## src/rtl/prog_loader_pkg.sv

```systemverilog
// Shared definitions for the program loader: FSM state codes, image framing
// constants and the word-count range check.
package prog_loader_pkg;

  typedef logic [2:0] state_t;

  localparam state_t S_IDLE = 3'd0;
  localparam state_t S_LEN  = 3'd1;
  localparam state_t S_DATA = 3'd2;
  localparam state_t S_DONE = 3'd3;
  localparam state_t S_ERR  = 3'd4;

  localparam int HDR_BYTES      = 2;
  localparam int BYTES_PER_WORD = 4;

  // True when an image of n words would not fit in a 2^addr_w word memory.
  // Valid for addr_w up to 16, matching the 16-bit word count.
  function automatic logic len_too_big(input logic [15:0] n, input int addr_w);
    logic [16:0] depth;
    depth = 17'(1) << addr_w;
    return {1'b0, n} > depth;
  endfunction

endpackage

```

## src/rtl/prog_loader_word_assembler.sv

```systemverilog
// Collects little-endian bytes into 32-bit words; emits a one-cycle word_valid
// with the word captured into its own register so new bytes cannot disturb it.
module word_assembler
  import prog_loader_pkg::*;
(
  input  logic        clk,
  input  logic        rst,
  input  logic        clear,
  input  logic        byte_valid,
  input  logic [7:0]  byte_data,
  output logic        word_valid,
  output logic [31:0] word_data
);

  localparam int IDX_W = $clog2(BYTES_PER_WORD);
  localparam logic [IDX_W-1:0] LAST_IDX = IDX_W'(BYTES_PER_WORD - 1);

  logic [IDX_W-1:0] idx_reg;
  logic [8*(BYTES_PER_WORD-1)-1:0] lanes;
  logic        word_valid_reg;
  logic [31:0] word_reg;

  always_ff @(posedge clk or negedge rst) begin
    if (!rst) begin
      idx_reg <= '0;
    end else if (clear) begin
      idx_reg <= '0;
    end else if (byte_valid) begin
      idx_reg <= idx_reg + IDX_W'(1);
    end
  end

  // The top byte never needs storage: it is taken straight from the input.
  for (genvar gi = 0; gi < BYTES_PER_WORD - 1; gi++) begin : g_lane
    logic [7:0] lane_reg;

    always_ff @(posedge clk or negedge rst) begin
      if (!rst) begin
        lane_reg <= '0;
      end else if (clear) begin
        lane_reg <= '0;
      end else if (byte_valid && idx_reg == IDX_W'(gi)) begin
        lane_reg <= byte_data;
      end
    end

    assign lanes[8*gi +: 8] = lane_reg;
  end

  always_ff @(posedge clk or negedge rst) begin
    if (!rst) begin
      word_valid_reg <= 1'b0;
      word_reg       <= '0;
    end else begin
      word_valid_reg <= 1'b0;
      if (!clear && byte_valid && idx_reg == LAST_IDX) begin
        word_valid_reg <= 1'b1;
        word_reg       <= {byte_data, lanes};
      end
    end
  end

  assign word_valid = word_valid_reg;
  assign word_data  = word_reg;

endmodule

```

## src/rtl/prog_loader.sv

```systemverilog
// Loads a length-prefixed little-endian program image from a UART byte stream
// into the instruction memory write port, holding the CPU in reset meanwhile.
module prog_loader
  import prog_loader_pkg::*;
#(
  parameter int ADDR_W      = 14,
  parameter int TIMEOUT_CYC = 1000000
) (
  input  logic              clk,
  input  logic              rst,
  input  logic              start,
  input  logic              rx_valid,
  input  logic [7:0]        rx_data,
  output logic              mem_we,
  output logic [ADDR_W-1:0] mem_addr,
  output logic [31:0]       mem_wdata,
  output logic              cpu_hold,
  output logic              busy,
  output logic              done,
  output logic              err
);

  localparam int TMO_W = $clog2(TIMEOUT_CYC + 1);
  localparam logic [TMO_W-1:0] TMO_LAST = TMO_W'(TIMEOUT_CYC - 1);
  localparam logic HDR_LAST = 1'(HDR_BYTES - 1);

  state_t            state_reg, state_next;
  logic              hdr_cnt_reg, hdr_cnt_next;
  logic [15:0]       n_reg, n_next;
  logic [15:0]       word_cnt_reg, word_cnt_next;
  logic [TMO_W-1:0]  tmo_cnt_reg, tmo_cnt_next;

  logic              in_load;
  logic              timeout_hit;
  logic              asm_clear;
  logic              asm_byte_valid;
  logic              word_valid;
  logic [31:0]       word_data;
  logic [15:0]       n_full;

  assign in_load        = (state_reg == S_LEN) || (state_reg == S_DATA);
  assign timeout_hit    = in_load && (tmo_cnt_reg == TMO_LAST);
  assign asm_byte_valid = rx_valid && (state_reg == S_DATA);
  assign n_full         = {rx_data, n_reg[7:0]};

  word_assembler u_asm (
    .clk        (clk),
    .rst        (rst),
    .clear      (asm_clear),
    .byte_valid (asm_byte_valid),
    .byte_data  (rx_data),
    .word_valid (word_valid),
    .word_data  (word_data)
  );

  always_comb begin
    state_next    = state_reg;
    hdr_cnt_next  = hdr_cnt_reg;
    n_next        = n_reg;
    word_cnt_next = word_cnt_reg;
    tmo_cnt_next  = '0;
    asm_clear     = 1'b0;

    if (in_load && !rx_valid) begin
      tmo_cnt_next = tmo_cnt_reg + TMO_W'(1);
    end

    case (state_reg)
      S_IDLE, S_ERR: begin
        if (start) begin
          state_next    = S_LEN;
          hdr_cnt_next  = 1'b0;
          n_next        = '0;
          word_cnt_next = '0;
          asm_clear     = 1'b1;
        end
      end
      S_LEN: begin
        if (timeout_hit) begin
          state_next = S_ERR;
          asm_clear  = 1'b1;
        end else if (rx_valid) begin
          if (hdr_cnt_reg != HDR_LAST) begin
            n_next[7:0]  = rx_data;
            hdr_cnt_next = hdr_cnt_reg + 1'b1;
          end else begin
            n_next = n_full;
            if (n_full == 16'd0) begin
              state_next = S_DONE;
            end else if (len_too_big(n_full, ADDR_W)) begin
              state_next = S_ERR;
              asm_clear  = 1'b1;
            end else begin
              state_next    = S_DATA;
              word_cnt_next = '0;
            end
          end
        end
      end
      S_DATA: begin
        if (word_valid) begin
          word_cnt_next = word_cnt_reg + 16'd1;
          if (word_cnt_reg == n_reg - 16'd1) begin
            state_next = S_DONE;
          end
        end else if (timeout_hit) begin
          state_next = S_ERR;
          asm_clear  = 1'b1;
        end
      end
      S_DONE: begin
        state_next = S_IDLE;
      end
      default: begin
        state_next = S_IDLE;
      end
    endcase
  end

  always_ff @(posedge clk or negedge rst) begin
    if (!rst) begin
      state_reg    <= S_IDLE;
      hdr_cnt_reg  <= 1'b0;
      n_reg        <= '0;
      word_cnt_reg <= '0;
      tmo_cnt_reg  <= '0;
    end else begin
      state_reg    <= state_next;
      hdr_cnt_reg  <= hdr_cnt_next;
      n_reg        <= n_next;
      word_cnt_reg <= word_cnt_next;
      tmo_cnt_reg  <= tmo_cnt_next;
    end
  end

  // The write only ever lands in DATA, so an abort can never leak a word out.
  assign mem_we    = word_valid && (state_reg == S_DATA);
  assign mem_addr  = word_cnt_reg[ADDR_W-1:0];
  assign mem_wdata = word_data;
  assign cpu_hold  = (state_reg != S_IDLE);
  assign busy      = in_load;
  assign done      = (state_reg == S_DONE);
  assign err       = (state_reg == S_ERR);

endmodule

```

## config.mk

```make
export PLATFORM = ihp-sg13g2
export DESIGN_NAME = prog_loader
export DESIGN_NICKNAME = d
export VERILOG_FILES = /design/src/rtl/prog_loader_pkg.sv /design/src/rtl/prog_loader_word_assembler.sv /design/src/rtl/prog_loader.sv
export SDC_FILE = /design/constraint.sdc
export NUM_CORES = 1
export LEC_CHECK = 0
export BUFFER_PORTS_ARGS = -buffer_cell sg13g2_buf_2
export CORE_MARGIN = 24
export CORE_UTILIZATION = 55
export DETAILED_ROUTE_END_ITERATION = 10
export GPL_ROUTABILITY_DRIVEN = 0
export PLACE_DENSITY = 0.77
export SYNTH_ARGS = -nofsm -noshare
export SYNTH_HDL_FRONTEND = slang
export SYNTH_SLANG_ARGS = --single-unit
```

## constraint.sdc

```tcl
create_clock -name clk -period 2.02 [get_ports clk]
set_clock_uncertainty 0.05 [all_clocks]
set_input_delay 0.202 -clock clk [delete_from_list [all_inputs] [get_ports clk]]
set_output_delay 0.202 -clock clk [all_outputs]
set_load 0.02 [all_outputs]
```

## ihp-sg13g2_excerpts/config.mk

```make
# Some lines of ihp-sg13g2/config.mk
# The design's config.mk overrides what is set with ?=.
export DONT_USE_CELLS += \
sg13g2_lgcp_1 \
sg13g2_sighold \
sg13g2_slgcp_1 \
sg13g2_dfrbp_2
export IO_PLACER_V ?= Metal2
export IO_PLACER_H ?= Metal3
export CORE_MARGIN ?= 17.5
export PLACE_DENSITY ?= 0.65
export MIN_ROUTING_LAYER    ?= Metal2
export MAX_ROUTING_LAYER    ?= Metal5
```

## ihp-sg13g2_excerpts/tech.lef

```lef
# Some lines of ihp-sg13g2/lef/sg13g2_tech.lef
LAYER Metal2
  TYPE ROUTING ;
  DIRECTION VERTICAL ;
  PITCH 0.48 ;
  WIDTH 0.20 ;
END Metal2
LAYER Metal3
  TYPE ROUTING ;
  DIRECTION HORIZONTAL ;
  PITCH 0.42 ;
  WIDTH 0.20 ;
END Metal3
LAYER Metal4
  TYPE ROUTING ;
  DIRECTION VERTICAL ;
  PITCH 0.48 ;
  WIDTH 0.20 ;
END Metal4
LAYER Metal5
  TYPE ROUTING ;
  DIRECTION HORIZONTAL ;
  PITCH 0.42 ;
  WIDTH 0.20 ;
END Metal5
# Some lines of ihp-sg13g2/lef/sg13g2_stdcell.lef
SITE CoreSite
  CLASS CORE ;
  SIZE 0.48 BY 3.78 ;
END CoreSite
```

## ihp-sg13g2_excerpts/setRC.tcl

```tcl
# Some lines of ihp-sg13g2/setRC.tcl
# Resistance in kohm and capacitance in pF, per um of wire. Final timing uses extracted values instead.
set_layer_rc -layer Metal2 -resistance 2.53519E-03 -capacitance 1.69121E-04
set_layer_rc -layer Metal3 -resistance 1.54329E-03 -capacitance 1.82832E-04
set_layer_rc -layer Metal4 -resistance 6.31424E-04 -capacitance 1.66454E-04
set_layer_rc -layer Metal5 -resistance 6.84051E-04 -capacitance 8.57431E-05
set_wire_rc -signal -resistance 2.07259E-03 -capacitance 1.73072E-04
set_wire_rc -clock -resistance 2.48603E-03 -capacitance 1.44812E-04
```

## ihp-sg13g2_excerpts/cells.lib

```liberty
/* Parts of the Liberty data used for synthesis and timing (excerpt, values as in the source).
   Cells: for some kinds of gate, the type with the most instances after synthesis (run 1). It also
   covers part of the worst setup path after layout (run 1). Delay tables are given for some arcs of
   that path, cut to the rows and columns near its slews and loads. Other cells, attributes and
   tables are omitted. */
/* ihp-sg13g2/lib/sg13g2_stdcell_typ_1p20V_25C.lib */
library (sg13g2_stdcell_typ_1p20V_25C) {
  delay_model : table_lookup;
  capacitive_load_unit (1,pf);
  leakage_power_unit : "1pW";
  time_unit : "1ns";
  voltage_unit : "1V";
  nom_temperature : 25;
  nom_voltage : 1.2;
  operating_conditions (sg13g2_stdcell_typ_1p20V_25C) {
    process : 1;
    temperature : 25;
    voltage : 1.2;
  }
  lu_table_template (TIMING_DELAY_7x7ds1) {
    variable_1 : input_net_transition;
    variable_2 : total_output_net_capacitance;
  }
  cell (sg13g2_buf_2) {
    area : 9.072;
    pin (X) {
      direction : "output";
      function : "A";
      max_capacitance : 0.6;
      timing () {
        related_pin : "A";
        timing_sense : positive_unate;
        timing_type : combinational;
        cell_rise (TIMING_DELAY_7x7ds1) {
          index_1 ("0.0966, 0.174");
          index_2 ("0.001, 0.0468, 0.078");
          values ( \
            "0.0935084, 0.164723, 0.20844", \
            "0.117733, 0.190429, 0.234213" \
          );
        }
      }
    }
    pin (A) {
      direction : "input";
      capacitance : 0.00261926;
      rise_capacitance : 0.002663;
      fall_capacitance : 0.00257552;
    }
  }
  cell (sg13g2_dfrbpq_1) {
    area : 48.9888;
    cell_leakage_power : 510.516;
    pin (Q) {
      direction : "output";
      function : "IQ";
      max_capacitance : 0.3;
      timing () {
        related_pin : "CLK";
        timing_sense : non_unate;
        timing_type : rising_edge;
        cell_rise (TIMING_DELAY_7x7ds1) {
          index_1 ("0.0186, 0.0966");
          index_2 ("0.001, 0.0234");
          values ( \
            "0.156312, 0.221556", \
            "0.193883, 0.259702" \
          );
        }
      }
    }
    pin (CLK) {
      direction : "input";
      capacitance : 0.00276968;
      rise_capacitance : 0.00296935;
      fall_capacitance : 0.00253673;
    }
    pin (D) {
      direction : "input";
      capacitance : 0.00141962;
      rise_capacitance : 0.00140953;
      fall_capacitance : 0.00142972;
    }
    pin (RESET_B) {
      direction : "input";
      capacitance : 0.00508666;
      rise_capacitance : 0.00509659;
      fall_capacitance : 0.00507838;
    }
    ff (IQ,IQN) {
      clear : "RESET_B'";
      clocked_on : "CLK";
      next_state : "D";
    }
  }
  cell (sg13g2_inv_1) {
    area : 5.4432;
    pin (Y) {
      direction : "output";
      function : "!(A)";
      max_capacitance : 0.3;
      timing () {
        related_pin : "A";
        timing_sense : negative_unate;
        timing_type : combinational;
        cell_rise (TIMING_DELAY_7x7ds1) {
          index_1 ("0.0186, 0.0966, 0.174");
          index_2 ("0.0234, 0.039, 0.0648, 0.108");
          values ( \
            "0.0848969, 0.128137, 0.199515, 0.318905", \
            "0.127379, 0.172342, 0.243951, 0.363448", \
            "0.16103, 0.211237, 0.285953, 0.405855" \
          );
        }
      }
    }
    pin (A) {
      direction : "input";
      capacitance : 0.00286745;
      rise_capacitance : 0.0029192;
      fall_capacitance : 0.00281571;
    }
  }
  cell (sg13g2_mux2_1) {
    area : 18.144;
    cell_leakage_power : 246.339;
    pin (X) {
      direction : "output";
      function : "(!S*A0)+(S*A1)";
      max_capacitance : 0.3;
    }
    pin (A0) {
      direction : "input";
      capacitance : 0.00278055;
      rise_capacitance : 0.00282301;
      fall_capacitance : 0.00273808;
    }
    pin (A1) {
      direction : "input";
      capacitance : 0.00288461;
      rise_capacitance : 0.0029269;
      fall_capacitance : 0.00284232;
    }
    pin (S) {
      direction : "input";
      capacitance : 0.00505031;
      rise_capacitance : 0.00509659;
      fall_capacitance : 0.00500403;
    }
  }
  cell (sg13g2_nand2_1) {
    area : 7.2576;
    cell_leakage_power : 81.2456;
    pin (Y) {
      direction : "output";
      function : "!(A*B)";
      max_capacitance : 0.3;
    }
    pin (A) {
      direction : "input";
      capacitance : 0.00288593;
      rise_capacitance : 0.00292764;
      fall_capacitance : 0.00284422;
    }
    pin (B) {
      direction : "input";
      capacitance : 0.00297812;
      rise_capacitance : 0.00309603;
      fall_capacitance : 0.0028602;
    }
  }
  cell (sg13g2_nor2b_1) {
    area : 9.072;
    pin (Y) {
      direction : "output";
      function : "!(A+!B_N)";
      max_capacitance : 0.3;
      timing () {
        related_pin : "B_N";
        timing_sense : positive_unate;
        timing_type : combinational;
        cell_rise (TIMING_DELAY_7x7ds1) {
          index_1 ("0.0186, 0.0966, 0.174, 0.3294");
          index_2 ("0.001, 0.0234, 0.039");
          values ( \
            "0.0718906, 0.203199, 0.292994", \
            "0.105429, 0.236985, 0.327056", \
            "0.126989, 0.258726, 0.348764", \
            "0.15766, 0.290193, 0.380441" \
          );
        }
      }
    }
    pin (A) {
      direction : "input";
      capacitance : 0.00292348;
      rise_capacitance : 0.00299738;
      fall_capacitance : 0.00284958;
    }
    pin (B_N) {
      direction : "input";
      capacitance : 0.00226593;
      rise_capacitance : 0.00229613;
      fall_capacitance : 0.00223574;
    }
  }
}
```

# Use of the excerpt's cells after synthesis (run 1)
[synth_cells_by_type]
columns = ["cell", "count", "total_area_um2"]
rows = [
  ["dfrbpq_1", 115, 5633.7],
  ["mux2_1", 58, 1052.4],
  ["nand2_1", 58, 420.9],
  ["inv_1", 22, 119.8],
  ["nor2b_1", 19, 172.4],
  ["buf_2", 10, 90.7],
  ["types not in the excerpt (28)", 331, 3394.4],
  ["all cells", 613, 10884.3],
]

# Cell delays on the worst setup path of the routed design (run 1)
# With extracted wires. A load is pins plus wire; the timer also models wire resistance, so a delay can differ from the table's value at that load.
[layout_path_start]
path_type = "flip-flop to output port"
launch_clock_arrival_ns = 0.3600
[layout_path_arcs]
columns = ["cell", "pins", "edges", "wire_delay_in_ns", "in_slew_ns", "load_pF", "arc_delay_ns", "out_arrival_ns"]
rows = [
  ["dfrbpq_1", "CLK to Q", "rise to rise", 0.0000, 0.0216, 0.0060, 0.1724, 0.5324],
  ["nor2b_1", "B_N to Y", "rise to rise", 0.0000, 0.0351, 0.0104, 0.1341, 0.6666],
  ["nor2b_1", "B_N to Y", "rise to rise", 0.0000, 0.1055, 0.0102, 0.1618, 0.8284],
  ["buf_1", "A to X", "rise to rise", 0.0001, 0.1048, 0.0207, 0.1432, 0.9717],
  ["nand2_1", "B to Y", "rise to fall", 0.0004, 0.0923, 0.0074, 0.0882, 1.0603],
  ["inv_1", "A to Y", "fall to rise", 0.0001, 0.0635, 0.0396, 0.1546, 1.2150],
  ["buf_1", "A to X", "rise to rise", 0.0005, 0.1658, 0.0249, 0.1726, 1.3880],
  ["buf_2", "A to X", "rise to rise", 0.0003, 0.1084, 0.0235, 0.1321, 1.5205],
]
[layout_capture]
arrival_time_ns = 1.5209
required_ns = 1.7680
slack_ns = 0.2471

==> run_results.csv, run 1 <==
group,metric,value,unit
run_status,status,"finished with violations",
run_status,violations,"fanout limit",
floorplanning,pin_count,63,
layout,drive_above_1_share,16.2,%
setup_path,arrival,1.52,ns
layout,design_area,12900,um^2
min_path,whs_path_depth,3,
layout,final_common_cell,"dfrbpq_1",
route,wl_metal3,9100,um
grt,groute.usage.overall,8.23,%
layout,fillers,883,
min_path,hold_path.class,"in2reg",
pwr,ir_drop,0.0167,V
timing,finalHoldViolations,0,
floorplanning,die_w,189,um
run,cap_viol_max_count,0,
clocking,cts_inserted_buffers,49,
synth,synth-seq-cells,115,
setup_path,rr_worst_depth,8,
min_path,worstHoldStart,"rx_data[5]",
timing,rsz0062_at_grt,"no",
route,first_pass_iters,5,
floorplanning,fp.dieH,189,um
route,ant_nets,0,
timing,max_freq,0.564,GHz
pwr,total_power,0.00910,W
place,io_buffers,62,
clocking,clkTransAtPathRegs,0.02,ns
clocking,tritoncts,"done",
route,vias,4771,
floorplanning,fp-row-count,36,
setup_path,endpoint_kind,"output pin",
place,hpwl,15300,um
floorplanning,coreArea,19100,um^2
synth,syn_inst,613,
layout,regArea,5630,um^2
grt,grt_antenna_before_repair,0,
route,wl_metal2,11800,um
setup_path,r2r-start,"tmo_cnt_reg[0]$_DFF_PN0_",
route,drt_iter0_drc,329,
route,wl_per_cell,29.3,um
timing,max_slew_margin,79.0,%
synth,ys_seq_area_share,51.8,%
setup_path,path_class,"reg2out",
pwr,power.density,706,nW/um^2
timing,setup_tns,0,ns
layout,n_antenna_cell,0,
clocking,numClockSinks,115,
layout,area_growth_syn_to_layout,18.4,%
timing,tightest_slew,0.527,ns
grt,grt_pass1_vias,4804,
grt,grt_max_degree,17,
route,post-route-drc-count,0,
clocking,cts_root_buf,"buf_8",
pwr,p_leak,485,nW
layout,multi_input_area,4490,um^2
timing,min_period_over_period,87.8,%
floorplanning,tap_cells,0,
route,wl_metal4,773,um
route,via_per_inst,6.45,
clocking,cts_buffer_depth,3,
layout,largest_reg_flops,32,
layout,finalNetCount,741,
synth,synth_nets,625,
timing,drv_slew,0,
grt,grt_overflow_total,0,
clocking,htree_num_levels,5,
setup_path,timing.rr.end,"u_asm.word_data[2]$_DFFE_PN0P_",
setup_path,reg2reg_slack,0.27,ns
synth,ys.flop_type,"dfrbpq_1",
synth,synth_area,10900,um^2
synth,synth.distinct_cells,34,
route,routed_wl,21700,um
layout,most-common-layout-cells,"115 x dfrbpq_1, 64 x buf_2, 60 x buf_1",
synth,avgSynthCellArea,17.8,um^2
setup_path,path_max_fanout,8,
min_path,min_to,"u_asm.g_lane[1].lane_reg[5]$_DFFE_PN0P_",
grt,grt_pass1_wl,34100,um
synth,yosys_warnings,1,
timing,min_period,1.77,ns
layout,utilization,67.4,%
floorplanning,fp.dieArea,35600,um^2
clocking,worstSkewPairLatency,0.37,ns
timing,drv_fanout,1,
setup_path,cp-start-kind,"register",
setup_path,critPathRequiredTime,1.77,ns
floorplanning,start_util,56.9,%
timing,setup_viol,0,
place,placed_area,11300,um^2
[report_power, final]
group	switching (W)	internal, W
logic	0.00102	0.000789
registers	0.000277	0.00371
clock network	0.000943	0.00236
[critical path: stages, from the launching register on]
cell and delay (ns):
dfrbpq_1 0.17, nor2b_1 0.13, nor2b_1 0.16, buf_1 0.14, nand2_1 0.09, inv_1 0.15, buf_1 0.17, buf_2 0.13
[timing repair]
action,4_1_cts,5_1_grt
endpoints found under the setup margin,0,7
hold buffers,1,0
setup buffers,0,3
hold endpoints to repair,1,0
resized for setup,0,0
[synth_stat cells (3+ instances only)]
cell type	count	area share (%)
a21o_1	7	0.82
a21oi_1	33	2.8
a22oi_1	8	0.80
and2_1	25	2.1
and4_1	3	0.40
buf_1	45	3.0
buf_16	3	1.3
buf_2	10	0.83
buf_8	3	0.65
dfrbpq_1	115	52
inv_1	22	1.1
mux2_1	58	9.7
nand2_1	58	3.9
nand2b_1	20	1.7
nand3_1	15	1.3
nand3b_1	5	0.58
nand4_1	16	1.6
nor2_1	43	2.9
nor2b_1	19	1.6
nor3_1	13	1.1
nor4_1	10	1.0
o21ai_1	27	2.3
or2_1	7	0.58
or4_1	3	0.40
xnor2_1	20	2.7
xor2_1	14	1.9
[kinds of logic (layout without fill, tap and decap cells)]
| family | Yosys count | in the layout | synth area share, % |
|---|---|---|---|
| mux | 59 | 59 | 9.85 |
| compound gates | 78 | 78 | 7.02 |
| simple gates | 243 | 243 | 19.9 |
| xor+xnor | 34 | 34 | 4.53 |
| buf+inv | 84 | 211 | 6.97 |
| flops | 115 | 115 | 51.8 |
[final cells by class]
class / instances / share of cell area, %
flip-flops and latches: 115 / 43.7
multi-input cells: 414 / 34.8
clock buffers: 49 / 11.7
repair buffers: 127 / 8.30
inverters: 22 / 0.929
clock inverters: 13 / 0.549
[per-layer routing]
metal / share of wire [%] / global-route usage [%]
Metal3: 42 / 12.2
Metal2: 54 / 21.7
Metal4: 3.6 / 0.0745
Metal5: 0 / 0
[worst max path at each step]
stage	start	cells after the start	end	slack, ns
CTS	n_reg[0]$_DFFE_PN0P_	7	u_asm.word_data[2]$_DFFE_PN0P_	0.12
floorplan	tmo_cnt_reg[0]$_DFF_PN0_	11	u_asm.word_data[10]$_DFFE_PN0P_	0.43
global placement	rx_data[5]	8	u_asm.word_data[2]$_DFFE_PN0P_	0.19
global route	state_reg[1]$_DFFE_PN0P_	7	mem_we	0.1
detailed placement	n_reg[0]$_DFFE_PN0P_	7	u_asm.word_data[22]$_DFFE_PN0P_	0.19
finish	state_reg[1]$_DFFE_PN0P_	7	mem_we	0.25
[through the flow]
stage / worst slack (ns) / cells / hold slack [ns]
finish: 0.247 / 740 / 0.0497
global placement: 0.186 / 674 / 0.237
floorplan: 0.428 / 613 / 0.224
CTS: 0.118 / 737 / 0.0379
detailed placement: 0.185 / 674 / 0.244
global route: 0.0990 / 740 / 0.0422
(Power assumes the default switching activity.)
==> inputs of run 2 (changes only) <==
CORE_MARGIN = 25   (was 24)
PLACE_DENSITY = default   (was 0.77)
PLACE_DENSITY_LB_ADDON = 0.05   (was default)
REMOVE_ABC_BUFFERS = 1   (was default)
==> run 2 against run 1 <==
Net effect: the run still ends with fanout limit unresolved; final area decreased by 0.37%; core utilization barely moved; sequential cell count unchanged; worst setup slack worse by 0.060 ns; combinational power is essentially flat.
==> run_results.csv, run 2 (synthesis gave the netlist of run 1 again) <==
group,metric,value,unit
layout,drive_above_1_share,16.1,%
timing,tightest_slew,0.530,ns
timing,drv_slew,0,
run,cap_viol_max_count,0,
clocking,cts_root_buf,"buf_8",
route,post-route-drc-count,0,
setup_path,arrival,1.58,ns
route,ant_nets,0,
route,first_pass_iters,4,
timing,setup_slack,0.187,ns
layout,final_common_cell,"dfrbpq_1",
grt,grt_max_degree,17,
grt,grt_antenna_before_repair,0,
timing,min_period_over_period,90.8,%
layout,fillers,887,
route,via_per_inst,6.26,
floorplanning,coreArea,19100,um^2
pwr,ir_drop,0.00466,V
route,wl_metal4,606,um
route,routed.top_layer,"Metal4",
min_path,whs_path_depth,3,
grt,grt_pass1_wl,32600,um
route,wl_per_cell,28.0,um
floorplanning,fp.dieArea,36400,um^2
timing,rsz0062_at_grt,"no",
clocking,htree_num_levels,5,
setup_path,rr_worst_depth,7,
timing,max_freq,0.545,GHz
setup_path,endpoint_kind,"output pin",
timing,min_period,1.83,ns
min_path,hold_path.class,"in2reg",
floorplanning,die_w,191,um
setup_path,critPathRequiredTime,1.77,ns
floorplanning,fp-row-count,36,
route,wl_metal3,8900,um
layout,design_area,12800,um^2
timing,setup_viol,0,
route,vias,4598,
floorplanning,tap_cells,0,
setup_path,path_class,"reg2out",
layout,most-common-layout-cells,"115 x dfrbpq_1, 62 x buf_2, 58 x nand2_1, 58 x mux2_1, 56 x buf_1",
layout,largest_reg_flops,32,
grt,groute.usage.overall,7.75,%
clocking,tritoncts,"done",
clocking,worstSkewPairLatency,0.36,ns
clocking,cts_buffer_depth,3,
run_status,violations,"fanout limit",
timing,drv_fanout,1,
route,drt_iter0_drc,302,
layout,finalNetCount,735,
pwr,p_leak,484,nW
run_status,status,"finished with violations",
clocking,cts_inserted_buffers,49,
setup_path,cp-start-kind,"register",
timing,finalHoldViolations,0,
place,io_buffers,62,
layout,utilization,67.3,%
place,dp_slack,0.160,ns
layout,n_antenna_cell,0,
pwr,power.density,705,nW/um^2
route,wl_metal2,11000,um
clocking,numClockSinks,115,
route,routed_wl,20500,um
floorplanning,pin_count,63,
setup_path,path_max_fanout,7,
floorplanning,start_util,57.1,%
place,placed_area,11300,um^2
grt,grt_pass1_vias,4811,
layout,area_growth_syn_to_layout,18.0,%
clocking,clkTransAtPathRegs,0.03,ns
place,hpwl,14900,um
timing,max_slew_margin,78.9,%
grt,grt_overflow_total,0,
floorplanning,fp.dieH,191,um
-- run 2: cell count changes in the layout (fill, tap and decap cells not counted) --
cell	before	now
buf_1	60	56
buf_2	64	62
-- run 2: metrics by stage --
stage	power [W]	hold WS (ns)	setup TNS, ns	std cells
after global routing	0.00945	0.0321	0	734
after CTS	0.00908	0.0161	0	734
final	0.00905	0.0332	0	734
after detailed placement	0.00575	0.245	0	671
after floorplan	0.00516	0.224	-15.39	551
after global placement	0.00569	0.238	0	671
-- run 2: final cells by class --
cell class | count | area (um^2) | share of cell area [%]
clock buffer | 49 | 1500 | 11.7
clock inverter | 13 | 70.8 | 0.551
inverter | 22 | 120 | 0.932
multi-input combinational | 414 | 4490 | 35.0
sequential | 115 | 5630 | 43.9
timing repair buffer | 121 | 1020 | 7.97
-- run 2: repair_timing --
item,CTS,global route
gates resized for setup,0,0
endpoints found under the hold margin,1,0
hold buffers,1,0
setup buffers,0,0
-- run 2: layer usage --
| metal | up-vias | global-route usage, % |
|---|---|---|
| Metal5 | - | 0 |
| Metal4 | 0 | 0.0245 |
| Metal3 | 88 | 12.0 |
| Metal2 | 2132 | 19.8 |
| Metal1 | 2378 | - |
-- run 2: final timing paths --
kind | start | to | slack (ns)
setup / recovery | state_reg[1]$_DFFE_PN0P_ | mem_we | 0.19
hold / removal | rx_data[2] | u_asm.g_lane[0].lane_reg[2]$_DFFE_PN0P_ | 0.03
setup reg to reg | n_reg[1]$_DFFE_PN0P_ | word_cnt_reg[4]$_DFFE_PN0P_ | 0.23
hold reg to reg | u_asm.g_lane[1].lane_reg[7]$_DFFE_PN0P_ | u_asm.g_lane[1].lane_reg[7]$_DFFE_PN0P_ | 0.25
max in group asynchronous | rst | u_asm.word_data[25]$_DFFE_PN0P_ | 1.21
min in group asynchronous | rst | u_asm.word_data[30]$_DFFE_PN0P_ | 0.06
-- run 2: power breakdown --
group          total, W  internal (W)  switching [W]
Sequential      0.00397       0.00371       0.000263
Clock           0.00330       0.00236       0.000938
Combinational   0.00178      0.000784       0.000998
-- run 2: worst max-delay path: stages, from the launching register on --
cell,delay (ns)
dfrbpq_1,0.19
nor2b_1,0.17
nor2b_1,0.15
buf_1,0.15
nand2_1,0.09
inv_1,0.13
buf_1,0.19
buf_2,0.14
==> inputs of run 3 (changes only) <==
ABC_CLOCK_PERIOD_IN_PS = 1950   (was default)
clock period = 1.95 ns   (was 2.02 ns; I/O delays follow)
==> run 3 against run 2 <==
Net effect: sequential power rose by 4%; die area unchanged; cell count up 0.95%; the flow still finishes with violations (fanout limit); largest cell class unchanged; clock power up 4%; clock-buffer cell count stayed put; global-route usage down 0.059 points; sequential cell count is the same; worst setup slack worse by 0.072 ns; critical path type unchanged.
==> run_results.csv, run 3 (synthesis gave the netlist of run 1 again) <==
group,metric,value,unit
grt,grt_overflow_total,0,
timing,min_period_over_period,94.1,%
min_path,min_to,"u_asm.g_lane[1].lane_reg[2]$_DFFE_PN0P_",
pwr,intPower,0.00711,W
run,cap_viol_max_count,0,
clocking,cts_inserted_buffers,49,
setup_path,cp-start-kind,"register",
place,hpwl,15200,um
floorplanning,fp-row-count,36,
route,vias,4614,
route,routed_wl,20600,um
grt,groute.usage.overall,7.69,%
setup_path,path_class,"reg2out",
timing,drv_slew,0,
timing,setup_viol,0,
timing,setup_tns,0,ns
timing,max_slew_margin,79.7,%
route,ant_nets,0,
timing,drv_fanout,1,
layout,drive_above_1_share,16.7,%
grt,metal3_usage,12.3,%
setup_path,r2r-start,"n_reg[1]$_DFFE_PN0P_",
floorplanning,tap_cells,0,
pwr,p_leak,476,nW
clocking,numClockSinks,115,
pwr,ir_drop,0.0189,V
grt,top_usage_layer,"Metal2",
timing,setup_slack,0.115,ns
floorplanning,die_w,191,um
floorplanning,coreArea,19100,um^2
setup_path,rr_worst_depth,7,
clocking,cts_buffer_depth,3,
route,first_pass_iters,4,
grt,use_metal4,0.0612,%
grt,grt_antenna_before_repair,0,
min_path,worstHoldStart,"rx_data[2]",
layout,n_antenna_cell,0,
route,via_per_inst,6.23,
setup_path,arrival,1.59,ns
pwr,total_power,0.00941,W
layout,final_common_cell,"dfrbpq_1",
grt,grt_max_degree,17,
layout,finalNetCount,742,
setup_path,critPathRequiredTime,1.70,ns
route,drt_iter0_drc,227,
clocking,htree_num_levels,5,
place,dp_slack,0.209,ns
pwr,p_seq_share,43.7,%
pwr,clock_power_share,36.3,%
timing,rsz0062_at_grt,"no",
clocking,clkTransAtPathRegs,0.03,ns
place,io_buffers,62,
min_path,hold_path.class,"in2reg",
route,post-route-drc-count,0,
layout,most-common-layout-cells,"115 x dfrbpq_1, 65 x buf_2, 58 x nand2_1, 58 x mux2_1, 58 x buf_1",
place,dp_cells,678,
floorplanning,fp.dieH,191,um
setup_path,timing.rr.end,"word_cnt_reg[0]$_DFFE_PN0P_",
setup_path,endpoint_kind,"output pin",
floorplanning,fp.dieArea,36400,um^2
pwr,p_sw,0.00230,W
route,wl_per_cell,27.9,um
floorplanning,start_util,57.1,%
clocking,tritoncts,"done",
run_status,violations,"fanout limit",
run_status,status,"finished with violations",
grt,grt_pass1_vias,4903,
grt,grt_pass1_wl,32400,um
timing,holdWs,0.0258,ns
timing,min_period,1.84,ns
setup_path,path_max_fanout,8,
setup_path,reg2reg_slack,0.20,ns
min_path,whs_path_depth,3,
timing,finalHoldViolations,0,
grt,grtUsagemetal2,19.2,%
pwr,p_sw_share,24.5,%
layout,final_cells,741,
pwr,pwr-share-comb,20.0,%
clocking,cts_root_buf,"buf_8",
pwr,power.density,729,nW/um^2
clocking,worstSkewPairLatency,0.36,ns
layout,area_growth_syn_to_layout,18.6,%
layout,largest_reg_flops,32,
timing,tightest_slew,0.509,ns
timing,max_freq,0.545,GHz
floorplanning,pin_count,63,
run 3: how the worst max path moves through the flow:
stage	depth (start not counted)	start	endpoint
2_1_floorplan	6	state_reg[1]$_DFFE_PN0P_	u_asm.word_data[0]$_DFFE_PN0P_
3_3_place_gp	8	rx_data[1]	word_cnt_reg[0]$_DFFE_PN0P_
3_5_place_dp	8	rx_data[2]	word_cnt_reg[0]$_DFFE_PN0P_
4_1_cts	7	state_reg[1]$_DFFE_PN0P_	mem_we
5_1_grt	7	state_reg[1]$_DFFE_PN0P_	mem_we
6_report	7	state_reg[2]$_DFFE_PN0P_	mem_we
run 3: what timing repair did:
item / CTS / global route
gates resized for setup: 0 / 1
setup buffers: 0 / 0
hold buffers: 1 / 0
endpoints found under the hold margin: 1 / 0
setup endpoints to repair: 0 / 1
run 3: through the flow:
step	util [%]	instance area, um^2
after global placement	59.3	11300
after global routing	67.7	12900
after floorplan	-	10200
after CTS	67.7	12900
after detailed placement	59.3	11300
final	67.7	12900
run 3: power by group through the flow:
stage                     combinational [W]  sequential [W]  clock [W]
final                               0.00188         0.00412    0.00342
after global routing                0.00207         0.00416    0.00357
after global placement              0.00179         0.00412          0
after CTS                           0.00187         0.00412    0.00343
after detailed placement            0.00185         0.00414          0
after floorplan                     0.00122         0.00413          0
run 3: metal layers:
metal / routed length [um] / share of wire (%)
Metal4: 614 / 3.0
Metal2: 10900 / 53
Metal5: 0 / 0
Metal3: 9140 / 44
run 3: layout make-up:
type,instances,area (um^2)
clock buffers,49,1500
multi-input cells,414,4500
repair buffers,128,1090
flip-flops and latches,115,5630
fillers,898,6160
clock inverters,13,70.8
inverters,22,120
run 3: worst max-delay path, cell delays in order, from the launching register on:
cell and delay [ns]:
dfrbpq_1 0.20, nor2b_1 0.12, nor2b_2 0.20, buf_2 0.17, nand2_1 0.09, inv_1 0.13
buf_1 0.19, buf_2 0.14
